File: src/rtl/fetch_prefetch_queue.sv
`default_nettype none
// ============================================================================
// Module      : fetch_prefetch_queue
// Description : Instruction-fetch stage. It owns the fetch PC and issues
//               in-order byte reads to program memory. Returned bytes are
//               queued with their PC in a small prefetch FIFO and handed to
//               the control unit one per cycle. A redirect flushes the
//               queue and drops stale in-flight responses.
// Revision    : 1.0 - initial release
// ============================================================================
module fetch_prefetch_queue #(
  parameter int                ADDR_W   = 8,
  parameter int                DATA_W   = 8,
  parameter int                DEPTH    = 4,
  parameter logic [ADDR_W-1:0] RESET_PC = '0
) (
  input  logic              clk,
  input  logic              rst,
  // program-memory request channel
  output logic              mem_req_valid,
  output logic [ADDR_W-1:0] mem_req_addr,
  input  logic              mem_req_ready,
  // program-memory response channel (in order, one per accepted request)
  input  logic              mem_rsp_valid,
  input  logic [DATA_W-1:0] mem_rsp_data,
  // flow control from the control unit
  input  logic              redirect_valid,
  input  logic [ADDR_W-1:0] redirect_pc,
  input  logic              halt_req,
  // instruction hand-off to the control unit
  output logic              instr_valid,
  output logic [DATA_W-1:0] instr_data,
  output logic [ADDR_W-1:0] instr_pc,
  input  logic              instr_ready
);

  localparam int PW = $clog2(DEPTH);
  localparam int CW = $clog2(DEPTH) + 1;

  typedef enum logic [0:0] {
    ST_RUN  = 1'b0,
    ST_HALT = 1'b1
  } state_t;

  state_t            r_state;
  state_t            w_state_nxt;

  logic [ADDR_W-1:0] r_fetch_pc;
  // PC belonging to the next response that will actually be queued
  logic [ADDR_W-1:0] r_rsp_pc;
  logic [CW-1:0]     r_count;
  logic [CW-1:0]     r_inflight;
  logic [CW-1:0]     r_discard;
  logic [PW-1:0]     r_rd_ptr;
  logic [PW-1:0]     r_wr_ptr;
  logic [DATA_W-1:0] r_fifo_data [DEPTH];
  logic [ADDR_W-1:0] r_fifo_pc   [DEPTH];

  logic [CW:0]       w_used;
  logic              w_credit_ok;
  logic              w_req_valid;
  logic              w_req_fire;
  logic              w_rsp_fire;
  logic              w_drop;
  logic              w_enq;
  logic              w_deq;
  logic              w_full;

  // Slots already promised: queued entries plus responses still owed.
  assign w_used      = {1'b0, r_count} + {1'b0, r_inflight};
  assign w_credit_ok = (w_used < (CW+1)'(DEPTH));
  assign w_full      = (r_count == CW'(DEPTH));

  assign w_req_fire  = mem_req_valid & mem_req_ready;
  assign w_rsp_fire  = mem_rsp_valid;
  assign w_drop      = (r_discard != '0);
  // A redirect flushes the queue, so nothing enters or leaves it that cycle.
  assign w_enq       = w_rsp_fire & ~w_drop & ~redirect_valid;
  assign w_deq       = instr_valid & instr_ready & ~redirect_valid;

  assign mem_req_valid = w_req_valid & ~rst;
  assign mem_req_addr  = r_fetch_pc;
  assign instr_valid   = (r_count != '0);
  assign instr_data    = r_fifo_data[r_rd_ptr];
  assign instr_pc      = r_fifo_pc[r_rd_ptr];

  // State register for the run/halt controller.
  always_ff @(posedge clk) begin
    if (rst) begin
      r_state <= ST_RUN;
    end else begin
      r_state <= w_state_nxt;
    end
  end

  // Next state and request enable; a redirect always restarts fetching.
  always_comb begin
    w_state_nxt = r_state;
    w_req_valid = 1'b0;
    case (r_state)
      ST_RUN: begin
        w_req_valid = w_credit_ok & ~redirect_valid;
        if (halt_req) begin
          w_state_nxt = ST_HALT;
        end
      end
      ST_HALT: begin
        w_req_valid = 1'b0;
      end
      default: begin
        w_state_nxt = ST_RUN;
      end
    endcase
    if (redirect_valid) begin
      w_state_nxt = ST_RUN;
    end
  end

  // Fetch PC advances on each accepted request, or jumps on redirect.
  always_ff @(posedge clk) begin
    if (rst) begin
      r_fetch_pc <= RESET_PC;
    end else if (redirect_valid) begin
      r_fetch_pc <= redirect_pc;
    end else if (w_req_fire) begin
      r_fetch_pc <= r_fetch_pc + ADDR_W'(1);
    end
  end

  // Response PC follows the fetch PC, lagging by the kept in-flight reads.
  always_ff @(posedge clk) begin
    if (rst) begin
      r_rsp_pc <= RESET_PC;
    end else if (redirect_valid) begin
      r_rsp_pc <= redirect_pc;
    end else if (w_enq) begin
      r_rsp_pc <= r_rsp_pc + ADDR_W'(1);
    end
  end

  // In-flight and discard bookkeeping for outstanding memory reads.
  always_ff @(posedge clk) begin
    if (rst) begin
      r_inflight <= '0;
      r_discard  <= '0;
    end else begin
      r_inflight <= r_inflight + CW'(w_req_fire) - CW'(w_rsp_fire);
      if (redirect_valid) begin
        // Every read still owed after this cycle belongs to the old flow,
        // including any already marked stale by an earlier redirect.
        r_discard <= r_inflight - CW'(w_rsp_fire);
      end else if (w_rsp_fire && w_drop) begin
        r_discard <= r_discard - CW'(1);
      end
    end
  end

  // Prefetch FIFO pointers, occupancy and storage.
  always_ff @(posedge clk) begin
    if (rst) begin
      r_rd_ptr <= '0;
      r_wr_ptr <= '0;
      r_count  <= '0;
      for (int i = 0; i < DEPTH; i++) begin
        r_fifo_data[i] <= '0;
        r_fifo_pc[i]   <= '0;
      end
    end else if (redirect_valid) begin
      r_rd_ptr <= '0;
      r_wr_ptr <= '0;
      r_count  <= '0;
    end else begin
      if (w_enq) begin
        r_fifo_data[r_wr_ptr] <= mem_rsp_data;
        r_fifo_pc[r_wr_ptr]   <= r_rsp_pc;
        r_wr_ptr              <= r_wr_ptr + PW'(1);
      end
      if (w_deq) begin
        r_rd_ptr <= r_rd_ptr + PW'(1);
      end
      r_count <= r_count + CW'(w_enq) - CW'(w_deq);
    end
  end

`ifndef SYNTHESIS
  // The credit scheme never lets a kept response arrive into a full queue
  // unless the head leaves in the same cycle.
  a_no_overflow : assert property (@(posedge clk) disable iff (rst)
    !(w_enq && w_full && !w_deq));
`endif

endmodule
`default_nettype wire
File: config.mk
export PLATFORM = asap7
export DESIGN_NAME = fetch_prefetch_queue
export DESIGN_NICKNAME = d
export VERILOG_FILES = /design/src/rtl/fetch_prefetch_queue.sv
export SDC_FILE = /design/constraint.sdc
export NUM_CORES = 1
export LEC_CHECK = 0
export BUFFER_PORTS_ARGS = -buffer_cell BUFx2_ASAP7_75t_R
export CAP_MARGIN = 15
export CORE_MARGIN = 1.5
export CORE_UTILIZATION = 55
export CORNER = BC
export CTS_CLUSTER_DIAMETER = 5
export CTS_CLUSTER_SIZE = 16
export DETAILED_ROUTE_END_ITERATION = 16
export GPL_TIMING_DRIVEN = 0
export PLACE_DENSITY_LB_ADDON = 0.08
export SLEW_MARGIN = 10
export SYNTH_ARGS = -nofsm -noshare
export SYNTH_HDL_FRONTEND = slang
export SYNTH_SLANG_ARGS = --single-unit
File: constraint.sdc
# times in ps, capacitances in fF
create_clock -name clk -period 420 [get_ports clk]
set_input_delay 63 -clock clk [delete_from_list [all_inputs] [get_ports clk]]
set_output_delay 63 -clock clk [all_outputs]
set_load 5 [all_outputs]
File: asap7_excerpts/config.mk
# Excerpt of asap7/config.mk
# The design's config.mk overrides what is set with ?=.
export DONT_USE_CELLS          = *x1p*_ASAP7* *xp*_ASAP7*
export DONT_USE_CELLS          += SDF* ICG*
export IO_PLACER_H             ?= M4
export IO_PLACER_V             ?= M5
export PLACE_DENSITY ?= 0.60
export MIN_ROUTING_LAYER       ?= M2
export MIN_CLK_ROUTING_LAYER   ?= M4
export MAX_ROUTING_LAYER       ?= M7
File: asap7_excerpts/tech.lef
# Excerpt of asap7/lef/asap7_tech_1x_201209.lef
LAYER M2
  TYPE ROUTING ;
  DIRECTION HORIZONTAL ;
  WIDTH 0.018 ;
  PITCH 0.045 0.036 ;
END M2
LAYER M3
  TYPE ROUTING ;
  DIRECTION VERTICAL ;
  PITCH 0.036 ;
  WIDTH 0.018 ;
END M3
LAYER M4
  TYPE ROUTING ;
  DIRECTION HORIZONTAL ;
  PITCH 0.048 ;
  WIDTH 0.024 ;
END M4
LAYER M5
  TYPE ROUTING ;
  DIRECTION VERTICAL ;
  PITCH 0.048 ;
  WIDTH 0.024 ;
END M5
LAYER M6
  TYPE ROUTING ;
  DIRECTION HORIZONTAL ;
  PITCH 0.064 ;
  WIDTH 0.032 ;
END M6
LAYER M7
  TYPE ROUTING ;
  DIRECTION VERTICAL ;
  PITCH 0.064 ;
  WIDTH 0.032 ;
  TYPE ROUTING ;
  DIRECTION VERTICAL ;
END M7
# Excerpt of asap7/lef/asap7sc7p5t_28_R_1x_220121a.lef
SITE asap7sc7p5t
  CLASS CORE ;
  SIZE 0.054 BY 0.270 ;
END asap7sc7p5t
File: asap7_excerpts/setRC.tcl
# Excerpt of asap7/setRC.tcl
# kohm/um and fF/um, for estimates until the routed wires are extracted.
set_layer_rc -layer M2 -resistance 4.62311E-02 -capacitance 1.84542E-01
set_layer_rc -layer M3 -resistance 3.63251E-02 -capacitance 1.53955E-01
set_layer_rc -layer M4 -resistance 2.03083E-02 -capacitance 1.89434E-01
set_layer_rc -layer M5 -resistance 1.93005E-02 -capacitance 1.71593E-01
set_layer_rc -layer M6 -resistance 1.18619E-02 -capacitance 1.76146E-01
set_layer_rc -layer M7 -resistance 1.25311E-02 -capacitance 1.47030E-01
set_wire_rc -signal -resistance 3.23151E-02 -capacitance 1.73323E-01
set_wire_rc -clock -resistance 5.13971E-02 -capacitance 1.44549E-01
File: asap7_excerpts/cells.lib
/* Parts of the Liberty data used for synthesis and timing (excerpt, values as in the source).
   Cells: for some kinds of gate, the type with the most instances after synthesis of the first run.
   Some cells of the worst setup path after layout of the first run are included. Some of that
   path's arcs have their delay table, with only the index points near the path's slews and loads.
   Of an arc's conditions, only those that set its delay on the path are kept. Units and nominal
   conditions, the same in each file, are given once. Everything else is left out. */
/* asap7/lib/NLDM/asap7sc7p5t_AO_RVT_FF_nldm_211120.lib.gz */
library (asap7sc7p5t_AO_RVT_FF_nldm_211120) {
  delay_model : table_lookup;
  capacitive_load_unit (1,ff);
  leakage_power_unit : "1pW";
  time_unit : "1ps";
  voltage_unit : "1V";
  nom_temperature : 0;
  nom_voltage : 0.77;
  operating_conditions (PVT_0P77V_0C) {
    process : 1;
    temperature : 0;
    voltage : 0.77;
  }
  lu_table_template (delay_template_7x7_x1) {
    variable_1 : input_net_transition;
    variable_2 : total_output_net_capacitance;
  }
  cell (AO21x1_ASAP7_75t_R) {
    area : 0.08748;
    leakage_power () {
      value : 82.0151;
    }
    pin (Y) {
      direction : output;
      function : "(A1 * A2) + (B)";
      max_capacitance : 46.08;
      timing () {
        related_pin : "B";
        timing_sense : positive_unate;
        timing_type : combinational;
        when : "(!A1 * A2)";
        cell_fall (delay_template_7x7_x1) {
          index_1 ("5, 10");
          index_2 ("0.72, 1.44, 2.88");
          values ( \
            "14.9859, 17.1689, 20.9613", \
            "16.1007, 18.2854, 22.0666" \
          );
        }
      }
    }
    pin (A1) {
      direction : input;
      capacitance : 0.620008;
      rise_capacitance : 0.620008;
      fall_capacitance : 0.611597;
    }
    pin (A2) {
      direction : input;
      capacitance : 0.634173;
      rise_capacitance : 0.634173;
      fall_capacitance : 0.634001;
    }
    pin (B) {
      direction : input;
      capacitance : 0.634463;
      rise_capacitance : 0.626818;
      fall_capacitance : 0.634463;
    }
  }
}
/* asap7/lib/NLDM/asap7sc7p5t_INVBUF_RVT_FF_nldm_220122.lib.gz */
library (asap7sc7p5t_INVBUF_RVT_FF_nldm_211120) {
  lu_table_template (delay_template_7x7_x1) {
    variable_1 : input_net_transition;
    variable_2 : total_output_net_capacitance;
  }
  cell (BUFx2_ASAP7_75t_R) {
    area : 0.0729;
    leakage_power () {
      value : 86.9786;
    }
    pin (Y) {
      direction : output;
      function : "A";
      max_capacitance : 92.16;
      timing () {
        related_pin : "A";
        timing_sense : positive_unate;
        timing_type : combinational;
        cell_fall (delay_template_7x7_x1) {
          index_1 ("5, 10, 20, 40, 80");
          index_2 ("1.44, 2.88, 5.76, 11.52");
          values ( \
            "13.3951, 15.6055, 19.421, 26.363", \
            "15.033, 17.2451, 21.0313, 27.9712", \
            "18.1586, 20.3794, 24.1683, 31.066", \
            "22.9131, 25.2633, 29.1814, 36.1697", \
            "29.5341, 32.0679, 36.0939, 43.2757" \
          );
        }
      }
    }
    pin (A) {
      direction : input;
      capacitance : 0.577042;
      rise_capacitance : 0.577042;
      fall_capacitance : 0.576706;
    }
  }
  cell (INVx1_ASAP7_75t_R) {
    area : 0.04374;
    leakage_power () {
      value : 32.6162;
    }
    pin (Y) {
      direction : output;
      function : "!A";
      max_capacitance : 46.08;
      timing () {
        related_pin : "A";
        timing_sense : negative_unate;
        timing_type : combinational;
        cell_fall (delay_template_7x7_x1) {
          index_1 ("40, 80");
          index_2 ("2.88, 5.76");
          values ( \
            "18.6943, 27.2499", \
            "24.021, 35.6269" \
          );
        }
      }
    }
    pin (A) {
      direction : input;
      capacitance : 0.683716;
      rise_capacitance : 0.683678;
      fall_capacitance : 0.683716;
    }
  }
}
/* asap7/lib/NLDM/asap7sc7p5t_OA_RVT_FF_nldm_211120.lib.gz */
library (asap7sc7p5t_OA_RVT_FF_nldm_211120) {
  lu_table_template (delay_template_7x7_x1) {
    variable_1 : input_net_transition;
    variable_2 : total_output_net_capacitance;
  }
  cell (OA211x2_ASAP7_75t_R) {
    area : 0.11664;
    pin (Y) {
      direction : output;
      function : "(A1 * B * C) + (A2 * B * C)";
      max_capacitance : 92.16;
      timing () {
        related_pin : "C";
        timing_sense : positive_unate;
        timing_type : combinational;
        when : "(A1 * A2 * B)";
        cell_fall (delay_template_7x7_x1) {
          index_1 ("20, 40");
          index_2 ("1.44, 2.88");
          values ( \
            "31.9513, 34.8739", \
            "39.046, 41.9706" \
          );
        }
      }
    }
    pin (A1) {
      direction : input;
      capacitance : 0.541166;
      rise_capacitance : 0.536639;
      fall_capacitance : 0.541166;
    }
    pin (A2) {
      direction : input;
      capacitance : 0.570419;
      rise_capacitance : 0.570067;
      fall_capacitance : 0.570419;
    }
    pin (B) {
      direction : input;
      capacitance : 0.437017;
      rise_capacitance : 0.437017;
      fall_capacitance : 0.430291;
    }
    pin (C) {
      direction : input;
      capacitance : 0.447261;
      rise_capacitance : 0.447261;
      fall_capacitance : 0.439142;
    }
  }
}
/* asap7/lib/NLDM/asap7sc7p5t_SEQ_RVT_FF_nldm_220123.lib */
library (asap7sc7p5t_SEQ_RVT_FF_nldm_220123) {
  lu_table_template (delay_template_7x7) {
    variable_1 : input_net_transition;
    variable_2 : total_output_net_capacitance;
  }
  cell (DFFHQNx1_ASAP7_75t_R) {
    area : 0.2916;
    leakage_power () {
      value : 150.698;
    }
    pin (QN) {
      direction : output;
      function : "IQN";
      max_capacitance : 46.08;
      timing () {
        related_pin : "CLK";
        timing_sense : non_unate;
        timing_type : rising_edge;
        cell_rise (delay_template_7x7) {
          index_1 ("5, 10, 20, 40");
          index_2 ("5.76, 11.52");
          values ( \
            "51.6495, 67.6078", \
            "53.2093, 69.1807", \
            "55.7888, 71.7458", \
            "59.4977, 75.4545" \
          );
        }
      }
    }
    pin (CLK) {
      direction : input;
      capacitance : 0.52201;
      rise_capacitance : 0.517449;
      fall_capacitance : 0.52201;
    }
    pin (D) {
      direction : input;
      capacitance : 0.62135;
      rise_capacitance : 0.62135;
      fall_capacitance : 0.619256;
    }
    ff (IQN,IQNN) {
      clocked_on : "CLK";
      next_state : "!D";
    }
  }
}
### Yosys cells after proc, flatten, opt, wreduce, memory -nomap -nowiden

Memory sizes are Yosys's and may differ from the RTL's. A register that Yosys moved wholly into a read port is not among the register bits.
Index checks and enable logic that the tools add are counted.

* $add $sub $neg: 11
* $mul: 0
* divide/modulo/power cells: 0
* magnitude comparators: 1
* eq/ne operators: 0
* shifts and indexed selects: 0
* multiplexer cells: 25
* bitwise operators: 11
* reduce and logical (&&, ||, !) cells: 9

Operators by type and width (count)
* 2-to-1 mux 8 bit: 6
* adder 8 x 1 -> 8 bit, second input constant: 2
* OR reduction 8 bit: 2
* 2-to-1 mux 2 bit: 6
* 2-to-1 mux 1 bit: 10
* subtractor 3 x 1 -> 3 bit: 3
* AND 1 bit: 7
* adder 3 x 1 -> 3 bit: 2
* 2-to-1 mux 3 bit: 2
* nonzero test 2 bit: 3
* nonzero test 3 bit: 2
* adder 2 x 1 -> 2 bit, second input constant: 2
* adder 3 x 3 -> 4 bit: 1
* < comparator 4 x 3 -> 1 bit, second input constant: 1
* inverter 1 bit: 4
* subtractor 3 x 1 -> 3 bit, second input constant: 1
* case mux 1 bit (2 select lines): 1
* OR reduction 2 bit: 1
* logical AND 1 bit: 1

* flip-flop bits (word level): 30
* latch bits: 0
* memory bits (writable): 64
* ROM bits: 0
* input port bits: 23
* output and inout port bits: 26
* word-level logic and storage cells: 67
* memories kept: 2

Memories
* r_fifo_data: words 4, width 8, read ports 1, clocked after Yosys merged registers in 1, wr ports 4, RTL line 56 `logic [DATA_W-1:0] r_fifo_data [DEPTH];`
* r_fifo_pc: words 4, width 8, read ports 1, clocked after Yosys merged registers in 1, wr ports 4, RTL line 57 `logic [ADDR_W-1:0] r_fifo_pc [DEPTH];`

### Depth between registers and ports, before layout

Gate-level depths: netlist of the first run.

* word-level depth: 10
* gate-level depth with buffers: 10
* depth with buffers taken out: 8

### Worst setup path before layout of the first run

OpenSTA, ideal clock, no wires.

* path kind: in2reg
* start point: input port mem_rsp_valid
* end point: register r_count[2]
* library setup time: 15.0 ps
* arrival time: 268.0 ps
* data required time: 405.0 ps
* slack: 137.0 ps
* stages: 10
* path buffers: 3
* cells stage by stage: BUFx6f > AND4x1 > BUFx6f > BUFx3 > XNOR2x2 > OR3x1 > FAx1 > XOR2x2 > XNOR2x2 > AND2x2

* longest elaborated chain between the ends: 4

Ends and longest elaborated chain
* start, declared: RTL line 24 `input logic mem_rsp_valid,`
* AND 1 bit (2 in series): RTL line 78 `assign w_enq = w_rsp_fire & ~w_drop & ~redirect_valid;`
* adder 3 x 1 -> 3 bit: RTL line 181 `r_count <= r_count + CW'(w_enq) - CW'(w_deq);`
* subtractor 3 x 1 -> 3 bit: RTL line 181
* end signal, assigned: RTL line 181
* end, declared: RTL line 51 `logic [CW-1:0] r_count;`

Every way passes these cells.
A chain may end at the register's enable or synchronous reset.

### Use of the excerpt's cells after synthesis of the first run

Instances and area
* DFFHQNx1: count 96, area 27.994 µm²
* INVx1: count 58, area 2.537 µm²
* AO21x1: count 38, area 3.324 µm²
* BUFx2: count 37, area 2.697 µm²
* OA211x2: count 18, area 2.100 µm²
* other types (31): count 305, area 33.957 µm²
* total: count 552, area 72.608 µm²

### Slew, load and delay along the final worst setup path of the first run

Extracted parasitics: loads include the wires, and delays are computed at the effective capacitance, not at the whole load.

* path kind: reg2out
* launch clock arrival: 48.1 ps

Arcs
* DFFHQNx1: pins CLK->QN, edge in and out rise->rise, input wire delay 0.0 ps, input slew 19.3 ps, load 7.84 fF, cell delay 60.3 ps, output arrival 108.5 ps
* INVx1: pins A->Y, edge in and out rise->fall, input wire delay 1.3 ps, input slew 56.8 ps, load 5.59 fF, cell delay 29.4 ps, output arrival 139.2 ps
* BUFx2: pins A->Y, edge in and out fall->fall, input wire delay 0.3 ps, input slew 40.8 ps, load 6.80 fF, cell delay 30.3 ps, output arrival 169.8 ps
* OA211x2: pins C->Y, edge in and out fall->fall, input wire delay 0.8 ps, input slew 21.7 ps, load 0.80 fF, cell delay 31.2 ps, output arrival 201.8 ps
* AO21x1: pins B->Y, edge in and out fall->fall, input wire delay 0.1 ps, input slew 9.5 ps, load 1.09 fF, cell delay 17.0 ps, output arrival 219.0 ps
* BUFx2: pins A->Y, edge in and out fall->fall, input wire delay 0.2 ps, input slew 9.4 ps, load 5.12 fF, cell delay 19.7 ps, output arrival 238.8 ps

* arrival time: 239.3 ps
* data required time: 357.0 ps
* slack: 117.7 ps

==> results.toml, run 1 <==
[synth]
synth_ff_type = "DFFHQNx1"
yosys-top-cells-count = "DFFHQNx1 (96), INVx1 (58), AO21x1 (38)"
yosysWarnings = 1
synth_area_um2 = 72.6
syn_inst = 552
synth.area.top_cells = "DFFHQNx1 (39%), OAI21x1 (5.8%), AO21x1 (4.6%)"
synth-seq-cells = 96
yosys.area.top_type = "DFFHQNx1"
synth_seq_area_share = 0.386
synth_nets = 577
synth_top_area_share = 0.386
post-synth-top-count-cell = "DFFHQNx1"
synth.distinct_cells = 36
avgSynthCellArea_um2 = 0.132
ys_async_sr_fraction = 0

[critical_path]
worstPathArrival_ps = 239
crit_chain = "INVx1 > BUFx2 > OA211x2 > AO21x1 > BUFx2"
slowest_delay_ps = 60
crit_fanout = 10
worstPathRequired_ps = 357
cp_common_cell = "BUFx2"
worstSetupPathType = "register to output port"
worstSetupEndpointType = "output port"
slowest_stage = "DFFHQNx1"
startpoint_type = "register"

[timing]
slew_viol_final = 0
rsz0062_at_grt = "no"
tns_ps = 0
relSlewSlack = 0.822
period_share = 0.720
worst_slew_pin_slew_ps = 57.0
hold_viol = 0
timing.hold.ws_ps = 25.5
fin_skew_ps = 3.51
max_freq_mhz = 3310
final.setup.worst_slack_ps = 118
layout_min_cycle_time_ps = 302
setup_viol = 0

[finish]
fin_nets = 633
stdcell_area_um2 = 79.9
nFillCells = 712
ff_latch_area_um2 = 28.0
drive_gt1_frac = 0.333
utilization = 0.615
multi_input_area_um2 = 38.2
antenna_cells = 0
syn_to_final_growth_pct = 10.0

[floorplan]
initial_core_util = 0.559
rows = 42
die_area_um2 = 210
boundaryPins = 49
die_x_um = 14.5
coreArea_um2 = 130
dieHeight_um = 14.5

[pwr]
p_leak_uw = 0.0516
switchingPower_uw = 207
vdd_ir_drop_max_mv = 3.02
power.density_nw_per_um2 = 8980
seqPwrFrac = 0.520
swShare = 0.289
comb_power_share = 0.207
clkPwrFrac = 0.273
p_int_uw = 510

[cts]
cts_setup_buffers = 0
cts.clk_slew.worst_paths_ps = 21
cts_tree = "built"
cts.sinks = 96
clockBufferDepth = 2
ctsHoldBuffers = 0
cts-htree-levels = 3
cts_buffers = 9
worstSkewPairLatency_ps = 50
root_buffer = "BUFx4"
cts_resized = 0

[place]
numPortBuffers = 45
placed_area_um2 = 78.3
place.detailed.hpwl_um = 1150
place.gp.congestion = 0.524
pre_cts_slack_ps = 127

[drt]
postRouteAntennaNets = 0
drt_wl_total_um = 1560
avgViaCountPerCell = 7.43
m3_length_um = 813
wl_per_cell_um = 2.24
firstDrtPassIters = 4
remaining_drc_errors = 0
wl_m2_um = 585
wl_m4_um = 119
dr_total_vias = 5171
drt-initial-drc-count = 75

[global_route]
grt_usage = 0.0911
grt_pass1_vias = 4803
grt_first_pass_wirelength_um = 2440
grt_max_degree = 15
overflow = 0

[worst_hold_path]
hold_path.class = "input pin to register"

[job]
cap_violations = 0

[outcome]
outcome = "finished clean"
power by group through the flow:
| stage | registers (uW) | clock network (uW) | logic, uW |
|---|---|---|---|
| final | 373 | 196 | 149 |
| after global routing | 374 | 206 | 154 |
| after CTS | 373 | 196 | 149 |
| after detailed placement | 387 | 0 | 148 |
| after global placement | 387 | 0 | 147 |
| after floorplan | 385 | 0 | 125 |
flip-flops by register name, indices dropped and copies added, names as in the netlist, named ones only:
name / count
r_inflight: 3
r_fifo_data: 32
r_rsp_pc: 8
r_state: 1
r_discard: 3
r_fifo_pc: 32
mem_req_addr: 8
r_count: 3
r_rd_ptr: 2
r_wr_ptr: 2
logic make-up after synthesis:
| group | after synthesis | share of synthesized area |
|---|---|---|
| buffers and inverters | 107 | 0.0890 |
| DFF | 96 | 0.386 |
| xor gates and xnor gates | 17 | 0.0376 |
| and+or+nand+nor | 168 | 0.226 |
| AOI/OAI and AO/OA | 161 | 0.254 |
| adders and majority gates | 3 | 0.00743 |
placed cells by master (no fill, tap or decap), drive strengths merged, types with 9 or more instances in the layout:
master / count
AND3: 17
BUF: 107
OR3: 35
NAND2: 23
AND2: 16
NOR2: 26
OA21: 22
OR4: 12
INV: 60
AO21: 38
NAND3: 11
AO22: 25
OAI21: 36
OA211: 18
XOR2: 9
DFFHQN: 96
metal layers:
layer  global-route usage  part of all wire
M3                  0.195              0.52
M2                  0.195              0.38
M4                 0.0212             0.076
M7                      0                 0
M6                      0                 0
M5                 0.0290             0.025
worst max-delay path, delay by kind of cell, from the launching register on:
kind	cells	cell delay (ps)
buffers and inverters	3	79
DFF	1	60
AOI/OAI and AO/OA	2	48
layout make-up:
type,instances,area share
Buffer,49,0.0491
Timing Repair Buffer,45,0.0411
Inverter,58,0.0318
Clock buffer,13,0.0172
Tap cell,84,0.0307
Clock inverter,2,0.00219
Sequential cell,96,0.350
Multi-Input combinational cell,349,0.478
path summary, 6_finish.rpt:
kind | startpoint | cells past startpoint | to | slack, ps
setup / recovery | register | 5 | instr_pc[4] | 118
hold / removal | halt_req | 2 | r_state | 26
setup reg to reg | r_count[1] | 9 | r_inflight[2] | 147
hold reg to reg | r_fifo_pc[3][7] | 1 | r_fifo_pc[3][7] | 36
per-stage QoR:
stage,std cells,power [uW]
2_1_floorplan,552,511
3_3_place_gp,681,534
3_5_place_dp,681,535
4_1_cts,696,718
5_1_grt,696,734
6_report,696,717
Power figures use the tool's default switching activity.
==> run 2: changes to the inputs <==
--- a/config.mk
+++ b/config.mk
@@ -5,10 +5,11 @@
 export SDC_FILE = /design/constraint.sdc
 export NUM_CORES = 1
 export LEC_CHECK = 0
+export ABC_AREA = 1
 export BUFFER_PORTS_ARGS = -buffer_cell BUFx2_ASAP7_75t_R
 export CAP_MARGIN = 15
 export CORE_MARGIN = 1.5
-export CORE_UTILIZATION = 55
+export CORE_UTILIZATION = 54
 export CORNER = BC
 export CTS_CLUSTER_DIAMETER = 5
 export CTS_CLUSTER_SIZE = 16
==> constraint.sdc (replaced) <==
# times in ps, capacitances in fF
create_clock -name clk -period 250 [get_ports clk]
set_input_delay 37.5 -clock clk [delete_from_list [all_inputs] [get_ports clk]]
set_output_delay 37.5 -clock clk [all_outputs]
set_load 5 [all_outputs]
==> run 2 against run 1 <==
  * Non-clock buffer count shrank 17
  * Synthesized area decreased by 1.6%
  * Worst setup slack got worse by 110 ps
  * Routed wire length fell by 12%
  * Clock power up 100%
  * Critical path depth grew 2
  * Register-to-register slack worse by 140 ps
  * Synthesized cell count down 2.9%
  * Largest power group unchanged
  * Power grew 75%
  * Core utilization decreased by 0.22 points
  * Sequential share of layout area is 0.15 points higher
==> results.toml, run 2 <==
[synth]
ys_async_sr_fraction = 0
synth_top_area_share = 0.392
synth_seq_area_share = 0.392
syn_inst = 536
synth.distinct_cells = 35
yosysWarnings = 1
synth.area.top_cells = "DFFHQNx1 (39%), AO21x1 (11%), OAI22x1 (6.9%)"
synth_nets = 561
synth-seq-cells = 96
post-synth-top-count-cell = "DFFHQNx1"
yosys-top-cells-count = "DFFHQNx1 (96), AO21x1 (92), INVx1 (49)"
yosys.area.top_type = "DFFHQNx1"
synth_area_um2 = 71.4
avgSynthCellArea_um2 = 0.133
synth_ff_type = "DFFHQNx1"

[finish]
mostFrequentLayoutCell = "DFFHQNx1"
drive_gt1_frac = 0.304
instances_no_fill = 683
antenna_cells = 0
mostFrequentLayoutCells = "DFFHQNx1 (95), AO21x1 (92), BUFx2 (62)"
fin_nets = 619
syn_to_final_growth_pct = 11.4
largestRegisters = "r_fifo_data: 32 flops, r_fifo_pc: 32 flops"
stdcell_area_um2 = 79.6

[critical_path]
startpoint_type = "register"
worstSetupEndpointType = "output port"
crit_fanout = 10
worstPathRequired_ps = 213
worstPathArrival_ps = 204
worstSetupPathType = "register to output port"
rr_worst_depth = 10

[cts]
cts_buffers = 9
cts-htree-levels = 3
root_buffer = "BUFx4"
cts_tree = "built"
cts.clk_slew.worst_paths_ps = 21
cts.sinks = 96
worstSkewPairLatency_ps = 48
clockBufferDepth = 2

[timing]
worst_slew_pin_slew_ps = 73.3
slew_viol_final = 0
period_share = 0.966
hold_viol = 0
setup_viol = 0
relSlewSlack = 0.771
rsz0062_at_grt = "no"
max_freq_mhz = 4140
fin_skew_ps = 2.97
timing.hold.ws_ps = 3.79
layout_min_cycle_time_ps = 242
tns_ps = 0

[pwr]
p_leak_uw = 0.0499
vdd_ir_drop_max_mv = 5.04
finalPower_uw = 1250
power.density_nw_per_um2 = 15700

[floorplan]
die_area_um2 = 210
initial_core_util = 0.550
boundaryPins = 49
rows = 42
coreArea_um2 = 130
die_x_um = 14.5
dieHeight_um = 14.5

[place]
place.gp.congestion = 0.529
dp.cells = 665
place.detailed.hpwl_um = 1020
placed_area_um2 = 77.2
numPortBuffers = 45

[outcome]
outcome = "finished clean"

[drt]
wl_m2_um = 557
avgViaCountPerCell = 6.81
dr_total_vias = 4648
m3_length_um = 693
postRouteAntennaNets = 0
wl_per_cell_um = 2.01
drt_wl_total_um = 1370
firstDrtPassIters = 4
remaining_drc_errors = 0
wl_m4_um = 88
drt-initial-drc-count = 38

[worst_hold_path]
worstHoldPathCells = 3
hold_path.class = "input pin to register"

[global_route]
grt_pass1_vias = 4507
grt_first_pass_wirelength_um = 2220
grt_max_degree = 15
overflow = 0
grt_usage = 0.0824

[job]
cap_violations = 0
## run 2: cell count changes after synthesis, sizes merged, moves of 16 or more
cell / previous run / this run
BUF: 49 / 30
OAI22: 8 / 34
OA211: 18 / 2
OR3: 35 / 1
NOR2: 26 / 44
NAND2: 23 / 52
AND2: 16 / 33
AO21: 38 / 93
AO22: 25 / 1
## run 2: critical path, stage by stage, from the launching register on
cell and delay (ps):
DFFHQNx1 41, BUFx6f 17, INVx3 10, BUFx4f 19
AO21x1 18, AO21x1 17, NAND2x1 10, BUFx2 20
## run 2: area by class of cell
type | count | area [um2]
Fill cell | 711 | 50.2
Multi-Input combinational cell | 358 | 38.3
Sequential cell | 96 | 28.0
Timing Repair Buffer | 47 | 3.46
Buffer | 30 | 2.97
Tap cell | 84 | 2.45
Inverter | 52 | 2.41
Clock buffer | 16 | 2.04
## run 2: final timing paths
check	startpoint	endpoint	slack [ps]
hold reg to reg	r_fifo_data[2][0]	r_fifo_data[2][0]	34
hold / removal	mem_rsp_data[1]	r_fifo_data[2][1]	4
setup reg to reg	r_discard[0]	r_count[2]	10
setup / recovery	register	instr_pc[2]	8
## run 2: repair_timing
item	4_1_cts	5_1_grt
resized for setup	6	6
setup endpoints to repair	14	14
setup buffers	0	0
hold buffers	1	1
endpoints found under the hold margin	3	1
## run 2: cell families (layout without fill, tap and decap cells)
logic type / after synthesis / in the layout / share of synthesized area
DFF: 96 / 96 / 0.392
adders and majority gates: 2 / 2 / 0.00571
buffers and inverters: 82 / 145 / 0.0727
xor gates and xnor gates: 11 / 11 / 0.0249
and+or+nand+nor: 149 / 149 / 0.210
AOI/OAI and AO/OA: 196 / 196 / 0.295
## run 2: per-layer routing
metal  vias to the layer above  track usage  share of wire
M4                          33       0.0207          0.064
M6                           0            0              0
M2                        2543        0.180           0.41
M5                           0       0.0263          0.024
M7                           -            0              0
M1                        1892            -              -
M3                         180        0.172           0.50
## run 2: metrics by stage
stage | utilization | setup slack (ps)
2_1_floorplan | - | 15.8
3_3_place_gp | 0.594 | 8.38
3_5_place_dp | 0.594 | 6.52
4_1_cts | 0.611 | 0.0538
5_1_grt | 0.613 | 0.477
6_report | 0.613 | 8.50
## run 2: power by group
group          switching, uW  internal (uW)  leakage (uW)
Clock                    192            201       0.00167
Combinational            136           97.3        0.0324
Sequential              21.6            606        0.0158
==> run 3: changes to the inputs <==
--- a/config.mk
+++ b/config.mk
@@ -5,7 +5,6 @@
 export SDC_FILE = /design/constraint.sdc
 export NUM_CORES = 1
 export LEC_CHECK = 0
-export ABC_AREA = 1
 export BUFFER_PORTS_ARGS = -buffer_cell BUFx2_ASAP7_75t_R
 export CAP_MARGIN = 15
 export CORE_MARGIN = 1.5
==> constraint.sdc (replaced) <==
# times in ps, capacitances in fF
create_clock -name clk -period 200 [get_ports clk]
set_input_delay 30 -clock clk [delete_from_list [all_inputs] [get_ports clk]]
set_output_delay 30 -clock clk [all_outputs]
set_load 5 [all_outputs]
==> run 3 against run 2 <==
  * The run now ends with negative setup slack unresolved
  * Combinational power grew 58%
  * Sequential cell count unchanged
  * Design area grew 6.9%
  * Hold slack better by 0.53 ps
  * Critical path depth grew 2
  * Critical path type is now register to register
==> results.toml, run 3 (synthesized netlist as in run 1, its figures left out) <==
[outcome]
outcome = "finished, violations left"
violations = "negative setup slack"

[cts]
cts-htree-levels = 3
clockBufferDepth = 2
cts.clk_slew.worst_paths_ps = 22
cts.sinks = 96
worstSkewPairLatency_ps = 49
cts_buffers = 9
cts_tree = "built"
root_buffer = "BUFx4"

[global_route]
grt_usage = 0.0911
grt_max_degree = 16
overflow = 0
grt_first_pass_wirelength_um = 2490
grt_pass1_vias = 4959

[timing]
setup_viol = 20
slew_viol_final = 0
hold_viol = 0
max_freq_mhz = 4230
worst_slew_pin_slew_ps = 51.5
fin_skew_ps = 3.23
rsz0062_at_grt = "yes"
relSlewSlack = 0.839
layout_min_cycle_time_ps = 237
final.setup.worst_slack_ps = -36.6
period_share = 1.18
timing.hold.ws_ps = 4.31

[pwr]
switchingPower_uw = 455
seqPwrFrac = 0.485
swShare = 0.284
power.density_nw_per_um2 = 18800
p_leak_uw = 0.0595
comb_power_share = 0.230
p_int_uw = 1150
vdd_ir_drop_max_mv = 8.21
clkPwrFrac = 0.285

[drt]
wl_per_cell_um = 2.15
remaining_drc_errors = 0
postRouteAntennaNets = 0
m3_length_um = 717
firstDrtPassIters = 4
wl_m2_um = 661
avgViaCountPerCell = 7.39
drt_wl_total_um = 1570
dr_total_vias = 5390
drt-initial-drc-count = 103
wl_m4_um = 150

[critical_path]
worstSetupEndpointType = "register"
setup.worst_path.start = "r_count[1]"
worstPathRequired_ps = 241
worstSetupPathType = "register to register"
r2r-start = "r_count[1]"
r2r_setup_slack_ps = -37
crit_fanout = 8
startpoint_type = "register"
worstPathArrival_ps = 278

[place]
dp.cells = 681
place.detailed.hpwl_um = 1140
place.gp.congestion = 0.574
pre_cts_slack_ps = -54.9
placed_area_um2 = 78.7
numPortBuffers = 45

[finish]
stdcell_area_um2 = 85.1
largestRegisters = "r_fifo_data: 32 flops, r_fifo_pc: 32 flops"
fin_nets = 665
instances_no_fill = 729
antenna_cells = 0
drive_gt1_frac = 0.380
mostFrequentLayoutCell = "DFFHQNx1"
utilization = 0.649
syn_to_final_growth_pct = 17.2
mostFrequentLayoutCells = "DFFHQNx1 (92), BUFx2 (69), INVx1 (57)"

[floorplan]
coreArea_um2 = 131
dieHeight_um = 14.6
die_x_um = 14.6
boundaryPins = 49
initial_core_util = 0.554
rows = 42
die_area_um2 = 213

[worst_hold_path]
hold_path.class = "input pin to register"
worstHoldStart = "redirect_pc[4]"

[job]
cap_violations = 0
## run 3: cell types whose count changed in the layout (fill, tap and decap cells not counted), moves of 14 or more
cell and delta:
AOI21x1 -14, OR3x1 +34, OA211x2 +16, AO22x1 +14, AND2x2 -17, OAI22x1 -26, NAND2x2 -16, BUFx3 +35
AO21x1 -54
## run 3: worst max-delay path, cell delays in order (launching register included)
cell and delay (ps):
DFFHQNx1 41, BUFx6f 17, AO211x2 24, AND5x2 25, XNOR2x2 25, OR2x2 17, FAx1 16, XOR2x2 28
XNOR2x2 20, AND2x2 14
## run 3: power groups by stage
stage               Sequential [uW]  Combinational, uW  Clock [uW]
floorplan                       810                272           0
global placement                812                317           0
detailed placement              813                319           0
CTS                             776                360         460
global route                    778                383         478
finish                          776                368         457
## run 3: final timing paths
kind,end,depth (start not counted)
max reg2reg,r_inflight[2],9
max,r_inflight[2],9
min reg2reg,r_fifo_pc[0][7],1
min,mem_req_addr[4],4
## run 3: final cells by class
type | instances | area [um2]
buffer | 49 | 5.12
clock buffer | 13 | 1.57
clock inverter | 3 | 0.467
fill | 702 | 46.0
inverter | 58 | 2.57
multi-input combinational | 349 | 38.4
sequential | 96 | 28.1
tap | 84 | 2.45
timing repair buffer | 77 | 6.46
## run 3: metal layers
metal,part of all wire,global-route usage
M2,0.42,0.227
M3,0.46,0.172
M4,0.096,0.0207
M5,0.024,0.0237
M6,0,0
M7,0,0
## run 3: what timing repair did
action                                  4_1_cts  5_1_grt
endpoints found under the hold margin        35        0
hold buffers                                 11        0
gates cloned                                  1        1
endpoints found under the setup margin       21       38
resized for setup                            48       12
pin swaps                                     5        0
setup buffers                                12        7
## run 3: metrics by stage
| step | total power, uW | TNS [ps] |
|---|---|---|
| 5_1_grt | 1640 | -673 |
| 4_1_cts | 1600 | -529 |
| 6_report | 1600 | -535 |
| 3_5_place_dp | 1130 | -360 |
| 3_3_place_gp | 1130 | -309 |
| 2_1_floorplan | 1080 | -109 |
